$ cat src/rtl/ota_dec_pkg.sv
// Shared types and helpers for the OTA bitstream decimator.
// The optional input deglitch stage is enabled by defining OTA_DEC_DEGLITCH_EN.
package ota_dec_pkg;

  // Decimator control states
  typedef enum logic [1:0] {
    IDLE   = 2'd0,
    SETTLE = 2'd1,
    RUN    = 2'd2
  } state_t;

  // Settle counter width covers SETTLE_CYC values 0..255
  localparam int SETTLE_CNT_W = 8;

  // Number of samples in one window
  function automatic int win_len(input int log2);
    return 1 << log2;
  endfunction

  // Code must hold 0..2**log2 inclusive, hence one extra bit
  function automatic int code_width(input int log2);
    return log2 + 1;
  endfunction

endpackage

$ cat src/rtl/ota_bitstream_decimator_if.sv
// Valid/ready result port of the OTA bitstream decimator.
// master = decimator (produces code), slave = readout logic (consumes code).
interface ota_bitstream_decimator_if #(
  parameter int CODE_W = 6
);
  logic [CODE_W-1:0] code;
  logic              code_valid;
  logic              code_ready;

  modport master (output code, output code_valid, input code_ready);
  modport slave  (input code, input code_valid, output code_ready);
endinterface

$ cat src/rtl/ota_sync2.sv
// Two-flop synchronizer for one asynchronous input, reset to 0.
module ota_sync2 (
  input  logic clk,
  input  logic rst_n,
  input  logic d,
  output logic q
);
  logic r_meta;
  logic r_sync;

  // Two-stage capture of the asynchronous input
  always_ff @(posedge clk or negedge rst_n) begin
    if (!rst_n) begin
      r_meta <= 1'b0;
      r_sync <= 1'b0;
    end else begin
      r_meta <= d;
      r_sync <= r_meta;
    end
  end

  assign q = r_sync;
endmodule

$ cat src/rtl/ota_bitstream_decimator.sv
// Counts comparator ones over a 2**WIN_LOG2-sample window and hands the duty-cycle
// code out through a valid/ready port. Define OTA_DEC_DEGLITCH_EN to add a 3-tap
// majority filter behind the synchronizer (one extra cycle of input latency).
module ota_bitstream_decimator
  import ota_dec_pkg::*;
#(
  parameter int WIN_LOG2   = 5,
  parameter int SETTLE_CYC = 4
) (
  input  logic                      clk,
  input  logic                      rst_n,
  input  logic                      en,
  input  logic                      cmp_in,
  ota_bitstream_decimator_if.master code_if,
  output logic                      overrun,
  input  logic                      ovr_clr,
  output logic                      busy
);
  localparam int CODE_W = code_width(WIN_LOG2);
  localparam logic [WIN_LOG2-1:0]     WIN_LAST    = '1;
  localparam logic [SETTLE_CNT_W-1:0] SETTLE_LAST =
    SETTLE_CNT_W'((SETTLE_CYC == 0) ? 0 : SETTLE_CYC - 1);

  state_t                  r_state;
  logic [SETTLE_CNT_W-1:0] r_settle_cnt;
  logic [WIN_LOG2-1:0]     r_win_cnt;
  logic [CODE_W-1:0]       r_acc;
  logic [CODE_W-1:0]       r_code;
  logic                    r_code_valid;
  logic                    r_overrun;

  logic w_sync;
  logic w_sample;
  logic w_last;
  logic w_done;
  logic w_take;

  ota_sync2 u_sync_cmp (
    .clk  (clk),
    .rst_n(rst_n),
    .d    (cmp_in),
    .q    (w_sync)
  );

`ifdef OTA_DEC_DEGLITCH_EN
  logic [1:0] r_taps;
  logic       r_maj;

  // Majority of the current and two previous synchronized samples, registered
  always_ff @(posedge clk or negedge rst_n) begin
    if (!rst_n) begin
      r_taps <= 2'b00;
      r_maj  <= 1'b0;
    end else begin
      r_taps <= {r_taps[0], w_sync};
      r_maj  <= (w_sync & r_taps[0]) | (w_sync & r_taps[1]) | (r_taps[0] & r_taps[1]);
    end
  end

  assign w_sample = r_maj;
`else
  assign w_sample = w_sync;
`endif

  assign w_last = (r_win_cnt == WIN_LAST);
  assign w_done = (r_state == RUN) && en && w_last;
  assign w_take = r_code_valid && code_if.code_ready;

  // Control FSM with settle counter, window counter and ones accumulator
  always_ff @(posedge clk or negedge rst_n) begin
    if (!rst_n) begin
      r_state      <= IDLE;
      r_settle_cnt <= '0;
      r_win_cnt    <= '0;
      r_acc        <= '0;
    end else begin
      case (r_state)
        IDLE: begin
          r_settle_cnt <= '0;
          r_win_cnt    <= '0;
          r_acc        <= '0;
          if (en) begin
            r_state <= (SETTLE_CYC == 0) ? RUN : SETTLE;
          end
        end
        SETTLE: begin
          if (!en) begin
            r_state <= IDLE;
          end else if (r_settle_cnt == SETTLE_LAST) begin
            r_state <= RUN;
          end else begin
            r_settle_cnt <= r_settle_cnt + 1'b1;
          end
        end
        RUN: begin
          if (!en) begin
            // Abort: partial window is thrown away
            r_state   <= IDLE;
            r_win_cnt <= '0;
            r_acc     <= '0;
          end else if (w_last) begin
            r_win_cnt <= '0;
            r_acc     <= '0;
          end else begin
            r_win_cnt <= r_win_cnt + 1'b1;
            r_acc     <= r_acc + CODE_W'(w_sample);
          end
        end
        default: r_state <= IDLE;
      endcase
    end
  end

  // Result register, valid flag and sticky overrun (set beats clear)
  always_ff @(posedge clk or negedge rst_n) begin
    if (!rst_n) begin
      r_code       <= '0;
      r_code_valid <= 1'b0;
      r_overrun    <= 1'b0;
    end else begin
      if (w_done) begin
        r_code       <= r_acc + CODE_W'(w_sample);
        r_code_valid <= 1'b1;
      end else if (w_take) begin
        r_code_valid <= 1'b0;
      end
      if (w_done && r_code_valid && !code_if.code_ready) begin
        r_overrun <= 1'b1;
      end else if (ovr_clr) begin
        r_overrun <= 1'b0;
      end
    end
  end

  assign code_if.code       = r_code;
  assign code_if.code_valid = r_code_valid;
  assign overrun            = r_overrun;
  assign busy               = (r_state != IDLE);
endmodule

$ cat src/flat_wrapper.sv
// flat-port wrapper written by rule: the top's interface ports become plain ports
module ota_bitstream_decimator_flat import ota_dec_pkg::*;
#(
  parameter int WIN_LOG2   = 5,
  parameter int SETTLE_CYC = 4
)
  (clk, rst_n, en, cmp_in, overrun, ovr_clr, busy, code_if_code, code_if_code_valid, code_if_code_ready);
  ota_bitstream_decimator_if #(.CODE_W((WIN_LOG2 + 1))) code_if_i ();
  input  logic clk;
  input  logic rst_n;
  input  logic en;
  input  logic cmp_in;
  output logic overrun;
  input  logic ovr_clr;
  output logic busy;
  output wire logic [$bits(code_if_i.code)-1:0] code_if_code;
  output wire logic [$bits(code_if_i.code_valid)-1:0] code_if_code_valid;
  input wire logic [$bits(code_if_i.code_ready)-1:0] code_if_code_ready;
  assign code_if_code = code_if_i.code;
  assign code_if_code_valid = code_if_i.code_valid;
  assign code_if_i.code_ready = code_if_code_ready;
  ota_bitstream_decimator #(.WIN_LOG2(WIN_LOG2), .SETTLE_CYC(SETTLE_CYC)) u_core (.clk(clk), .rst_n(rst_n), .en(en), .cmp_in(cmp_in), .code_if(code_if_i), .overrun(overrun), .ovr_clr(ovr_clr), .busy(busy));
endmodule
$ cat config.mk
export PLATFORM = asap7
export DESIGN_NAME = ota_bitstream_decimator_flat
export DESIGN_NICKNAME = d
export VERILOG_FILES = /design/src/rtl/ota_dec_pkg.sv /design/src/rtl/ota_bitstream_decimator_if.sv /design/src/rtl/ota_sync2.sv /design/src/rtl/ota_bitstream_decimator.sv /design/src/flat_wrapper.sv
export SDC_FILE = /design/constraint.sdc
export NUM_CORES = 1
export LEC_CHECK = 0
export BUFFER_PORTS_ARGS = -buffer_cell BUFx3_ASAP7_75t_R
export CAP_MARGIN = 10
export CORE_MARGIN = 1.5
export CORE_UTILIZATION = 40
export CORNER = BC
export CTS_BUF_LIST = BUFx2_ASAP7_75t_R
export DETAILED_ROUTE_END_ITERATION = 8
export GPL_TIMING_DRIVEN = 0
export SETUP_SLACK_MARGIN = 50.0
export SLEW_MARGIN = 40
export SYNTH_ARGS = -nofsm -noshare
export SYNTH_HDL_FRONTEND = slang
export SYNTH_SLANG_ARGS = --single-unit
$ cat constraint.sdc
# times in ps, capacitances in fF
create_clock -name clk -period 220 [get_ports clk]
set_input_delay 0 -clock clk [delete_from_list [all_inputs] [get_ports clk]]
set_output_delay 0 -clock clk [all_outputs]
set_load 10 [all_outputs]
### Word level (Yosys, flattened, before mapping)

Index checks and enable logic that the tools add are counted.

| word-level totals | value |
|---|---|
| register bits | 31 |
| bits of input ports | 6 |
| word-level logic and storage cells | 53 |

| cells by class | value |
|---|---|
| add/subtract/negate cells | 3 |
| eq/ne operators | 9 |
| mux-type cells | 18 |
| reductions and logical operators | 14 |

Operator list:

| kind | number |
|---|---|
| two-way mux 8 bit | 2 |
| case mux 8 bit (2 select lines) | 1 |
| two-way mux 6 bit | 2 |
| case mux 6 bit (2 select lines) | 1 |
| two-way mux 5 bit | 2 |
| case mux 5 bit (2 select lines) | 1 |
| nonzero test 2 bit | 5 |
| adder 8 x 1 -> 8 bit, second input constant | 1 |
| == test 8 x 2 -> 1 bit, second input constant | 1 |
| two-way mux 2 bit | 4 |
| inequality test 2 bit, second input constant | 4 |
| adder 6 x 1 -> 6 bit | 1 |
| case mux 2 bit (3 select lines) | 1 |
| AND reduction 3 bit | 2 |
| adder 5 x 1 -> 5 bit, second input constant | 1 |
| == test 5 bit, second input constant | 1 |
| logical AND 1 bit | 5 |
| two-way mux 1 bit | 4 |
| inequality test 3 x 2 -> 1 bit, second input constant | 1 |
| == test 2 x 1 -> 1 bit, second input constant | 1 |
| == test 2 bit, second input constant | 1 |
| logical NOT 2 bit | 1 |
| logical NOT 1 bit | 1 |

### Depth between registers and ports, before layout

Gate-level depths: netlist of the first run.

| depth | value |
|---|---|
| depth in word-level cells | 6 |
| depth in mapped cells | 5 |
| gate-level depth less buffers | 4 |

### Modules after synthesis

Synthesis of the first run repeated with hierarchy kept, for this count alone.

| second synthesis, totals | value |
|---|---|
| cells, all modules | 171 |
| area, all modules | 24.699 um^2 |

Modules (own cells, without submodules):

| module | instances | cells an instance | area an instance (um^2) | sequential area each (um^2) |
|---|---|---|---|---|
| ota_bitstream_decimator | 1 | 166 | 23.751 | 10.993 |
| ota_sync2 | 1 | 5 | 0.948 | 0.758 |

### Worst setup path before layout of the first run

No wires, ideal clock.

| path | value |
|---|---|
| kind | register to register |
| start | register u_core.r_win_cnt[1] |
| end | register u_core.r_code[0], in the netlist u_core.code_if.code[0] |
| arrival time | 169.3 ps |
| required time | 205.4 ps |
| slack | 36.1 ps |
| stages on the path, launching flop included | 6 |
| path buffers | 1 |
| cells stage by stage | DFFASRHQNx1 -> OR5x1 -> OR4x2 -> BUFx6f -> NAND2x1 -> OA21x2 |

| between the ends | value |
|---|---|
| word-level cells in the longest chain between the ends | 2 |

RTL lines:

| what | line | source |
|---|---|---|
| from (decl) | ota_bitstream_decimator.sv:26 | `logic [WIN_LOG2-1:0] r_win_cnt;` |
| from (signal assigned) | ota_bitstream_decimator.sv:105 | `r_win_cnt <= r_win_cnt + 1'b1;` |
| == test 5 bit | ota_bitstream_decimator.sv:65 | `assign w_last = (r_win_cnt == WIN_LAST);` |
| logical AND 1 bit | ota_bitstream_decimator.sv:66 | `assign w_done = (r_state == RUN) && en && w_last;` |
| to (signal assigned) | ota_bitstream_decimator.sv:122 | `r_code <= r_acc + CODE_W'(w_sample);` |
| to (decl) | ota_bitstream_decimator.sv:28 | `logic [CODE_W-1:0] r_code;` |

No other way between the ends.
A chain may end at the register's enable or synchronous reset.

### Worst setup path after layout of the first run

| path | value |
|---|---|
| start | register u_core.r_win_cnt[4] |
| end | register u_core.r_code[3], in the netlist u_core.code_if.code[3] |

The elaborated chain is that of the path after synthesis.

==> results of run 1 <==
## sequential cells by signal (all words and copies together) (netlist names)
name / flops
u_core.code_if.code_valid: 1
u_core.u_sync_cmp.q: 1
u_core.r_state: 2
u_core.overrun: 1
u_core.u_sync_cmp.r_meta: 1
u_core.r_acc: 6
u_core.code_if.code: 6
u_core.r_win_cnt: 5
u_core.r_settle_cnt: 8
## stage by stage
step / cell area [µm²] / hold WS [ps] / setup slack, ps / cells / util [%]
6_report: 31.9 / 1.30 / 43.5 / 306 / 54.7
5_1_grt: 31.9 / 0.385 / 39.5 / 306 / 54.7
4_1_cts: 31.3 / 0.598 / 44.3 / 299 / 53.6
3_5_place_dp: 28.3 / 0.279 / 26.5 / 262 / 48.4
3_3_place_gp: 28.3 / 0.230 / 27.5 / 262 / 48.4
2_1_floorplan: 25.4 / -16.9 / 36.6 / 192 / -
## cell usage in the layout (no fill, tap or decap), types with 4 or more instances in the layout
master                   count
BUFx3_ASAP7_75t_R           35
DFFASRHQNx1_ASAP7_75t_R     31
TIEHIx1_ASAP7_75t_R         31
INVx1_ASAP7_75t_R           25
BUFx2_ASAP7_75t_R           22
AO21x1_ASAP7_75t_R          11
NOR2x1_ASAP7_75t_R           9
NAND2x1_ASAP7_75t_R          8
AND3x1_ASAP7_75t_R           8
OAI21x1_ASAP7_75t_R          8
OA21x2_ASAP7_75t_R           7
OR3x1_ASAP7_75t_R            6
XNOR2x2_ASAP7_75t_R          6
OR2x2_ASAP7_75t_R            5
AND2x2_ASAP7_75t_R           5
OA211x2_ASAP7_75t_R          4
## power by group through the flow
stage	clock network, mW	logic [mW]	registers, mW
floorplan	0	0.0385	0.149
global placement	0	0.0516	0.150
detailed placement	0	0.0519	0.150
CTS	0.108	0.0625	0.145
global route	0.114	0.0696	0.145
finish	0.105	0.0663	0.144
## layer usage
| layer | wire length, µm | up-vias |
|---|---|---|
| M2 | 177 | 956 |
| M6 | 0 | 0 |
| M5 | 7 | 0 |
| M1 | - | 690 |
| M7 | 0 | - |
| M3 | 228 | 51 |
| M4 | 20 | 12 |
## cell families after synthesis
logic type             synth area share, %
XOR/XNOR                              5.32
other                                0.181
AO/OA/AOI/OAI                         18.6
flip-flops                            48.8
AND/OR/NAND/NOR                       21.1
buffers and inverters                 6.11
## repair_timing
item | 4_1_cts | 5_1_grt
setup buffers | 14 | 7
resized for setup | 2 | 1
setup endpoints to repair | 14 | 15
hold buffers | 16 | 0
pin swaps | 3 | 3
hold endpoints to repair | 38 | 0
## worst max path at each step
stage | start | endpoint | slack, ps | cells after the start
2_1_floorplan | u_core.r_win_cnt[2] | u_core.code_if.code[0] | 37 | 5
3_5_place_dp | u_core.r_win_cnt[1] | u_core.code_if.code[3] | 26 | 5
6_report | u_core.r_win_cnt[4] | u_core.code_if.code[3] | 43 | 5
4_1_cts | u_core.r_win_cnt[4] | u_core.code_if.code[3] | 44 | 5
3_3_place_gp | u_core.r_win_cnt[2] | u_core.code_if.code[3] | 27 | 5
5_1_grt | u_core.r_win_cnt[4] | u_core.code_if.code[3] | 40 | 5
## final cells by class
type | instances | area [µm²]
fillers | 312 | 26.5
flip-flops and latches | 31 | 11.8
multi-input cells | 101 | 10.9
repair buffers | 51 | 4.29
well taps | 56 | 1.63
tie cells | 31 | 1.36
inverters | 25 | 1.09
plain buffers | 4 | 0.423
clock buffers | 5 | 0.365
clock inverters | 2 | 0.117
## worst min-delay path, delay by kind of cell
kind            cells  cell delay (ps)
compound gates      1                7
buf+inv             4               45
==> results.sh, run 1 <==
export IMPL_result_of_the_run="complete, no violations"
export IMPL_switching_power_mw=0.115
export IMPL_postSynthCellCount=162
export IMPL_cts_num_sinks=31
export IMPL_synthDominantCellAreaShare_pct=48.8
export IMPL_via_count_normalized_by_instance_count=5.58
export IMPL_worstPathCellList="OR5x1 -> OR4x2 -> BUFx6f -> NAND2x1 -> OA21x2"
export IMPL_die_area_um2=116
export IMPL_finalCriticalPeriod_ps=177
export IMPL_timing_critical_path_buf_inv=1
export IMPL_synth_sequential_area_ratio_pct=48.8
export IMPL_clk_root_buffer_cell="BUFx2_ASAP7_75t_R"
export IMPL_globalRouteOverflowTotal=0
export IMPL_irDropWorstVdd_mv=2.50
export IMPL_hold_path_startpoint="code_if_code_ready"
export IMPL_route_vias_total=1709
export IMPL_clkSlewWorstSetupHoldPaths_ps=20
export IMPL_clock_latency_ps=37
export IMPL_critical_path_max_stage_delay_ps=46
export IMPL_regToRegSetupSlack_ps=43
export IMPL_power_static_leakage_nw=17.3
export IMPL_worstPathMaxFanout=6
export IMPL_area_delta_synth_final_pct=32.4
export IMPL_setup_repair_after_global_routing_missed_its_margin="yes"
export IMPL_global_route_usage_m3_pct=10.2
export IMPL_grt_use_m4_pct=1.68
export IMPL_timing_final_setup_violations=0
export IMPL_async_reset_ff_share_pct=100
export IMPL_tightest_slew_ps=100
export IMPL_netlist_top_cells_area="DFFASRHQNx1_ASAP7_75t_R, INVx1_ASAP7_75t_R, AO21x1_ASAP7_75t_R"
export IMPL_initial_core_util_pct=41.3
export IMPL_yosysTopAreaCell="DFFASRHQNx1_ASAP7_75t_R"
export IMPL_drcViolationCount=0
export IMPL_max_cap_violations=0
export IMPL_gpl_final_weighted_congestion=0.505
export IMPL_grt_pass1_vias=1645
export IMPL_totalNegativeSetupSlack_ps=0
export IMPL_grt_first_pass_wirelength_um=725
export IMPL_core_region_um2=58.4
export IMPL_detailedRoute_firstPassIterationCount=2
export IMPL_synth_ff_latch_count=31
export IMPL_chipHeight_um=10.8
export IMPL_fraction_of_final_layout_cells_with_drive_strength_greater_than_1_pct=38.8
export IMPL_maxClockFrequency_ghz=5.66
export IMPL_netlist_area_um2=24.1
export IMPL_clkPwrFrac_pct=33.2
export IMPL_postSynthAreaPerCell_um2=0.149
export IMPL_detail_route_antenna_nets=0
export IMPL_finalMaxSlewViolations=0
export IMPL_hold_viol=0
export IMPL_ys_dominant_reg_cell="DFFASRHQNx1_ASAP7_75t_R"
export IMPL_start_kind="flop"
export IMPL_crit_path_end_kind="flop"
export IMPL_synthTopCellsByCount="DFFASRHQNx1_ASAP7_75t_R, INVx1_ASAP7_75t_R, AO21x1_ASAP7_75t_R"
export IMPL_power_report_internal_total_mw=0.201
export IMPL_pwr_share_seq_pct=45.8
export IMPL_cp_required_ps=244
export IMPL_antenna_diode_count=0
export IMPL_synth_cell_type_count=30
export IMPL_netSwitchingFraction_pct=36.3
export IMPL_min_delay_worst_endpoint="u_core.code_if.code_valid"
export IMPL_grt_busiest_layer="M2"
export IMPL_floorplan_die_width_um=10.8
export IMPL_timing_hold_worst_class="input port to flop"
export IMPL_cts_tree="done"
export IMPL_tritoncts_num_buffers=5
export IMPL_grt_use_m2_pct=10.4
export IMPL_report_power_total_mw=0.315
export IMPL_power_share_combinational_pct=21.0
export IMPL_clock_tree_htree_level_count=2
export IMPL_crit_type="flop to flop"
export IMPL_io_buf_count=14
export IMPL_synth_most_common_cell="DFFASRHQNx1_ASAP7_75t_R"
export IMPL_final_min_period_over_clock_period_pct=80.2
export IMPL_drt_iter0_drc=65
export IMPL_hold_path_depth=5
export IMPL_post_drt_wl_per_cell_um=1.42
export IMPL_grt_max_degree=32
export IMPL_ios=15
export IMPL_rows=28
export IMPL_rr_startpoint="u_core.r_win_cnt[4]"
export IMPL_fin_worst_skew_ps=3.51
export IMPL_worstRegToRegCells=5
export IMPL_worst_endpoint_arrival_ps=201
export IMPL_critical_path_reg2reg_endpoint="u_core.code_if.code[3]"
export IMPL_yosys_warnings=1
export IMPL_dp_hpwl_um=285
export IMPL_critPathSlowestCell="DFFASRHQNx1_ASAP7_75t_R"
export IMPL_pwr_density_cell_nw_per_um2=9890
export IMPL_cp_top_family="simple AND/OR/NAND/NOR gates"
export IMPL_nNetsFinal=256
export IMPL_grt_util_all_layers_pct=4.86
export IMPL_routed_wl_um=433
export IMPL_slew_headroom_pct=68.7
export IMPL_cts_root_to_sink_buffers=2
Power figures use the tool's default switching activity.
==> inputs of run 2 (changes only) <==
Settings changed: ABC_AREA set to 1.
Clock period 220 ps to 150 ps, I/O delays scaled along.
==> run 2 against run 1 <==
  * The flow now finishes with violations (negative setup slack)
  * Utilization up 4.1 points
  * Routed wire length increased by 4.8%
  * Sequential share of layout area fell by 5.3 points
  * Clock power rose by 70%
  * Synthesized area is 9.4% higher
  * Setup slack got worse by 52 ps
  * Critical path depth up 2
==> results.sh, run 2 <==
export IMPL_grt_first_pass_wirelength_um=743
export IMPL_max_cap_violations=0
export IMPL_maxClockFrequency_ghz=6.31
export IMPL_routed_wl_um=454
export IMPL_irDropWorstVdd_mv=4.84
export IMPL_worstPathCellList="NOR2x2 -> NAND2x2 -> NOR2x1 -> NAND2x2 -> BUFx6f -> NAND2x1 -> OA21x2"
export IMPL_detailedRoute_firstPassIterationCount=2
export IMPL_postSynthAreaPerCell_um2=0.145
export IMPL_tritoncts_num_buffers=5
export IMPL_grt_pass1_vias=1767
export IMPL_finalMaxSlewViolations=0
export IMPL_m2Wirelength_um=178
export IMPL_clkPwrFrac_pct=25.2
export IMPL_layout_setup_ws_ps=-8.36
export IMPL_drcViolationCount=0
export IMPL_cts_tree="done"
export IMPL_start_kind="flop"
export IMPL_grt_util_all_layers_pct=4.63
export IMPL_netSwitchingFraction_pct=41.9
export IMPL_power_share_combinational_pct=40.7
export IMPL_netlist_area_um2=26.4
export IMPL_regMostFlops="u_core.r_settle_cnt"
export IMPL_drt_iter0_drc=27
export IMPL_timing_final_setup_violations=21
export IMPL_detailed_place_area_um2=30.8
export IMPL_clock_tree_htree_level_count=2
export IMPL_final_min_period_over_clock_period_pct=106
export IMPL_post_route_cell_area_um2=37.3
export IMPL_hold_path_startpoint="en"
export IMPL_rr_startpoint="u_core.r_win_cnt[0]"
export IMPL_clk_root_buffer_cell="BUFx2_ASAP7_75t_R"
export IMPL_worstPathMaxFanout=4
export IMPL_critical_path_most_common_cell="NAND2x2_ASAP7_75t_R"
export IMPL_synth_most_common_cell="INVx1_ASAP7_75t_R"
export IMPL_hold_viol=0
export IMPL_hold_path_depth=5
export IMPL_min_delay_worst_endpoint="u_core.r_state[1]"
export IMPL_report_power_total_mw=0.705
export IMPL_ys_dominant_reg_cell="DFFASRHQNx1_ASAP7_75t_R"
export IMPL_cp_top_family="simple AND/OR/NAND/NOR gates"
export IMPL_largest_register_ffs=8
export IMPL_worst_endpoint_arrival_ps=184
export IMPL_clkSlewWorstSetupHoldPaths_ps=23
export IMPL_postSynthCellCount=182
export IMPL_io_buf_count=14
export IMPL_nNetsFinal=296
export IMPL_route_vias_total=1876
export IMPL_m3_length_um=237
export IMPL_floorplan_die_width_um=11.1
export IMPL_slew_headroom_pct=69.0
export IMPL_synthDominantCellAreaShare_pct=44.6
export IMPL_yosys_warnings=1
export IMPL_via_count_normalized_by_instance_count=5.38
export IMPL_globalRouteOverflowTotal=0
export IMPL_netlist_top_cells_area="DFFASRHQNx1_ASAP7_75t_R, OAI21x1_ASAP7_75t_R, NOR2x1_ASAP7_75t_R"
export IMPL_pwr_density_cell_nw_per_um2=18900
export IMPL_totalNegativeSetupSlack_ps=-102
export IMPL_crit_path_end_kind="flop"
export IMPL_power_report_internal_total_mw=0.409
export IMPL_switching_power_mw=0.296
export IMPL_rows=29
export IMPL_dp_hpwl_um=291
export IMPL_synth_sequential_area_ratio_pct=44.6
export IMPL_crit_type="flop to flop"
export IMPL_cp_required_ps=176
export IMPL_ios=15
export IMPL_synthTopCellsByCount="INVx1_ASAP7_75t_R, DFFASRHQNx1_ASAP7_75t_R, NOR2x1_ASAP7_75t_R, OAI21x1_ASAP7_75t_R, NAND2x1_ASAP7_75t_R"
export IMPL_critical_path_max_stage_delay_ps=53
export IMPL_critPathSlowestCell="DFFASRHQNx1_ASAP7_75t_R"
export IMPL_tightest_slew_ps=99.1
export IMPL_timing_hold_worst_class="input port to flop"
export IMPL_async_reset_ff_share_pct=100
export IMPL_synth_ff_latch_count=31
export IMPL_pwr_share_seq_pct=34.1
export IMPL_clock_latency_ps=39
export IMPL_setup_repair_after_global_routing_missed_its_margin="yes"
export IMPL_regToRegSetupSlack_ps=-8
export IMPL_detail_route_antenna_nets=0
export IMPL_violations="negative setup slack"
export IMPL_most_common_layout_cells="BUFx3_ASAP7_75t_R, DFFASRHQNx1_ASAP7_75t_R, TIEHIx1_ASAP7_75t_R"
export IMPL_chipHeight_um=11.1
export IMPL_mostFrequentLayoutCell="BUFx3_ASAP7_75t_R"
export IMPL_initial_core_util_pct=41.6
export IMPL_area_delta_synth_final_pct=41.4
export IMPL_fin_worst_skew_ps=3.79
export IMPL_finalCriticalPeriod_ps=158
export IMPL_yosysTopAreaCell="DFFASRHQNx1_ASAP7_75t_R"
export IMPL_cts_root_to_sink_buffers=2
export IMPL_die_area_um2=124
export IMPL_critical_path_reg2reg_endpoint="u_core.code_if.code[0]"
export IMPL_antenna_diode_count=0
export IMPL_result_of_the_run="finished, violations left"
export IMPL_filler_cell_count=369
export IMPL_fraction_of_final_layout_cells_with_drive_strength_greater_than_1_pct=39.9
export IMPL_power_static_leakage_nw=22.8
export IMPL_gpl_final_weighted_congestion=0.498
export IMPL_post_drt_wl_per_cell_um=1.30
export IMPL_routed_wl_m4_um=21
export IMPL_synth_cell_type_count=28
export IMPL_worstRegToRegCells=7
export IMPL_timing_critical_path_buf_inv=1
export IMPL_cts_num_sinks=31
export IMPL_core_region_um2=63.4
export IMPL_grt_max_degree=32
## run 2: cell types whose count changed in the layout (fill, tap and decap cells not counted), moves of 5 or more
cell and delta:
BUFx6f_ASAP7_75t_R +16, NAND2x2_ASAP7_75t_R +8, OAI21x1_ASAP7_75t_R +10, NAND3x1_ASAP7_75t_R +7, XNOR2x2_ASAP7_75t_R -6, NOR2x1_ASAP7_75t_R +9, OR3x1_ASAP7_75t_R -5, AND3x1_ASAP7_75t_R -8
## run 2: what timing repair did
action                     CTS  global route
hold endpoints to repair    39             0
resized for setup           23             5
gates cloned                 1             0
setup buffers               33             7
hold buffers                16             0
setup endpoints to repair   38            38
pin swaps                   12            13
## run 2: cells by family (layout without fill, tap and decap cells)
| family | Yosys count | in the layout | synth area share, % |
|---|---|---|---|
| DFF | 31 | 31 | 44.6 |
| xor gates and xnor gates | 6 | 6 | 3.65 |
| AOI/OAI and AO/OA | 43 | 43 | 18.0 |
| buffers and inverters | 36 | 115 | 6.86 |
| other | 1 | 31 | 0.166 |
| and+or+nand+nor | 65 | 65 | 26.7 |
## run 2: final cells by class
type | instances | area, µm² | area share (%)
Inverter | 33 | 1.50 | 4.03
Multi-Input combinational cell | 114 | 13.0 | 35.0
Tie cell | 31 | 1.36 | 3.64
Tap cell | 58 | 1.69 | 4.54
Buffer | 3 | 0.408 | 1.10
Timing Repair Buffer | 71 | 6.91 | 18.5
Clock inverter | 3 | 0.233 | 0.626
Sequential cell | 31 | 11.8 | 31.5
Clock buffer | 5 | 0.365 | 0.978
## run 2: power groups by stage
stage,clock [mW],sequential (mW),combinational [mW]
after floorplan,0,0.259,0.162
after global placement,0,0.262,0.187
after detailed placement,0,0.262,0.187
after CTS,0.181,0.240,0.265
after global routing,0.189,0.241,0.298
final,0.178,0.240,0.287
## run 2: worst reg2reg max path, delay by kind of cell (launching register included)
kind	cells	stage delay, ps
AND/OR/NAND/NOR	5	60
buffers and inverters	1	17
flip-flops	1	53
AO/OA/AOI/OAI	1	17
## run 2: worst max path at each step
stage | endpoint | from | depth (start not counted) | slack (ps)
after floorplan | u_core.r_settle_cnt[2] | u_core.r_settle_cnt[0] | 6 | -14
after global placement | u_core.r_settle_cnt[5] | u_core.r_settle_cnt[0] | 6 | -24
after detailed placement | u_core.r_settle_cnt[5] | u_core.r_settle_cnt[0] | 6 | -24
after CTS | u_core.code_if.code[0] | u_core.r_win_cnt[0] | 7 | -7
after global routing | u_core.r_settle_cnt[5] | u_core.r_settle_cnt[1] | 6 | -12
final | u_core.code_if.code[0] | u_core.r_win_cnt[0] | 7 | -8
## run 2: through the flow
stage	utilization [%]	hold WS [ps]	worst slack (ps)	instances
after floorplan	-	-16.9	-14.0	212
after global placement	48.6	0.218	-24.5	284
after detailed placement	48.6	0.248	-23.9	284
after CTS	57.3	3.41	-7.09	342
after global routing	58.8	3.26	-12.1	349
final	58.8	5.31	-8.36	349
## run 2: layer usage
metal / up-vias / part of all wire (%) / track usage [%]
M2: 1042 / 39 / 9.50
M5: 0 / 4.0 / 1.71
M6: 0 / 0 / 0
M3: 56 / 52 / 9.66
M1: 760 / - / -
M7: - / 0 / 0
M4: 18 / 4.6 / 1.56
==> inputs of run 3 (changes only) <==
Settings changed: CTS_CLUSTER_DIAMETER set to 8, PLACE_DENSITY set to 0.68.
==> run 3 against run 2 <==
  * Sequential cell count is the same
  * Count of clock-buffer cells in the layout grew 1
  * The run still ends with negative setup slack unresolved
  * Register-to-register slack barely moved
==> results.sh, run 3 (synthesis results as in run 2) <==
export IMPL_timing_critical_path_buf_inv=2
export IMPL_most_common_layout_cells="BUFx3_ASAP7_75t_R, DFFASRHQNx1_ASAP7_75t_R, TIEHIx1_ASAP7_75t_R"
export IMPL_chipHeight_um=11.1
export IMPL_finalMaxSlewViolations=0
export IMPL_cts_tree="done"
export IMPL_clock_tree_htree_level_count=2
export IMPL_fraction_of_final_layout_cells_with_drive_strength_greater_than_1_pct=42.4
export IMPL_grt_first_pass_wirelength_um=816
export IMPL_utilization_pct=59.4
export IMPL_layout_setup_ws_ps=-7.43
export IMPL_setup_repair_after_global_routing_missed_its_margin="yes"
export IMPL_die_area_um2=124
export IMPL_clk_root_buffer_cell="BUFx2_ASAP7_75t_R"
export IMPL_io_buf_count=14
export IMPL_clkSlewWorstSetupHoldPaths_ps=23
export IMPL_antenna_diode_count=0
export IMPL_fin_worst_skew_ps=3.57
export IMPL_crit_type="flop to flop"
export IMPL_cp_required_ps=174
export IMPL_post_drt_wl_per_cell_um=1.32
export IMPL_worst_endpoint_arrival_ps=181
export IMPL_final_min_period_over_clock_period_pct=105
export IMPL_nNetsFinal=300
export IMPL_report_power_total_mw=0.696
export IMPL_detailedRoute_firstPassIterationCount=2
export IMPL_crit_path_end_kind="flop"
export IMPL_detail_route_antenna_nets=0
export IMPL_cts_num_sinks=31
export IMPL_routed_wl_um=467
export IMPL_globalRouteOverflowTotal=0
export IMPL_timing_hold_worst_class="input port to flop"
export IMPL_via_count_normalized_by_instance_count=5.42
export IMPL_max_cap_violations=0
export IMPL_worstPathCellList="BUFx3 -> AND3x4 -> OAI21x1 -> BUFx3 -> OAI22x1"
export IMPL_finalCriticalPeriod_ps=157
export IMPL_critical_path_most_common_cell="BUFx3_ASAP7_75t_R"
export IMPL_cts_root_to_sink_buffers=2
export IMPL_slew_headroom_pct=67.6
export IMPL_tightest_slew_ps=104
export IMPL_critical_path_max_stage_delay_ps=48
export IMPL_initial_core_util_pct=41.6
export IMPL_clock_latency_ps=38
export IMPL_maxClockFrequency_ghz=6.35
export IMPL_route_vias_total=1914
export IMPL_violations="negative setup slack"
export IMPL_hold_viol=0
export IMPL_regMostFlops="u_core.r_settle_cnt"
export IMPL_drt_iter0_drc=7
export IMPL_grt_pass1_vias=1945
export IMPL_grt_util_all_layers_pct=5.00
export IMPL_mostFrequentLayoutCell="BUFx3_ASAP7_75t_R"
export IMPL_tritoncts_num_buffers=5
export IMPL_dp_hpwl_um=289
export IMPL_start_kind="flop"
export IMPL_power_static_leakage_nw=23.4
export IMPL_worstPathMaxFanout=5
export IMPL_core_region_um2=63.4
export IMPL_floorplan_die_width_um=11.1
export IMPL_largest_register_ffs=8
export IMPL_timing_final_setup_violations=20
export IMPL_ios=15
export IMPL_cp_top_family="flip-flops"
export IMPL_filler_cell_count=341
export IMPL_result_of_the_run="finished, violations left"
export IMPL_irDropWorstVdd_mv=5.16
export IMPL_gpl_final_weighted_congestion=0.515
export IMPL_grt_max_degree=32
export IMPL_drcViolationCount=0
export IMPL_area_delta_synth_final_pct=42.9
export IMPL_critPathSlowestCell="DFFASRHQNx1_ASAP7_75t_R"
export IMPL_pwr_density_cell_nw_per_um2=18500
export IMPL_rows=29
==> run 3: path summary, 6_finish.rpt <==
path,end,slack (ps),startpoint,depth (start not counted)
setup / recovery,u_core.r_acc[4],-7,u_core.r_state[0],5
hold / removal,u_core.u_sync_cmp.r_meta,6,cmp_in,5
setup reg to reg,u_core.r_acc[4],-7,u_core.r_state[0],5
hold reg to reg,u_core.u_sync_cmp.q,32,u_core.u_sync_cmp.r_meta,1
max in group asynchronous,u_core.r_settle_cnt[6],117,rst_n,4
min in group asynchronous,u_core.code_if.code[2],7,rst_n,4
==> run 3: per-layer routing <==
metal | up-vias | GRT usage (%) | wire [µm]
M6 | 0 | 0 | 0
M7 | - | 0 | 0
M1 | 768 | - | -
M5 | 0 | 1.34 | 11
M4 | 15 | 1.72 | 26
M3 | 61 | 11.0 | 254
M2 | 1070 | 10.0 | 174
==> run 3: area by class of cell <==
type	instances	area, µm²	area share (%)
repair buffers	75	7.17	19.0
well taps	58	1.69	4.49
inverters	33	1.56	4.14
tie cells	31	1.36	3.60
plain buffers	3	0.437	1.16
multi-input cells	114	13.1	34.8
clock inverters	2	0.146	0.387
flip-flops and latches	31	11.8	31.2
clock buffers	6	0.437	1.16
==> run 3: per-stage QoR <==
stage          instances  setup WS, ps  area, µm²  TNS (ps)  hold slack, ps
6_report             353         -7.43       37.7     -75.6            5.55
5_1_grt              353         -9.42       37.7      -140            4.36
3_3_place_gp         284         -22.8       30.8      -329           0.255
4_1_cts              347         -5.51       37.0     -33.9            4.60
2_1_floorplan        212         -14.0       27.9      -173           -16.9
3_5_place_dp         284         -23.9       30.8      -341           0.372
==> run 3: power breakdown <==
part / internal, mW / switching, mW / total (mW) / leakage, nW
Sequential: 0.219 / 0.0199 / 0.239 / 3.20
Combinational: 0.129 / 0.152 / 0.282 / 19.8
Clock: 0.0598 / 0.116 / 0.175 / 0.359
==> run 3: worst register-to-register path, delay by kind of cell (launching register included) <==
family | cells | stage delay, ps
compound gates | 2 | 31
flops | 1 | 48
buf+inv | 2 | 41
simple gates | 1 | 24
==> run 3: timing repair <==
item                                   CTS  global route
gates resized for setup                 26             8
endpoints found under the hold margin   36             0
pin swaps                               18             5
setup endpoints to repair               38            38
setup buffers                           39             6
hold buffers                            16             0
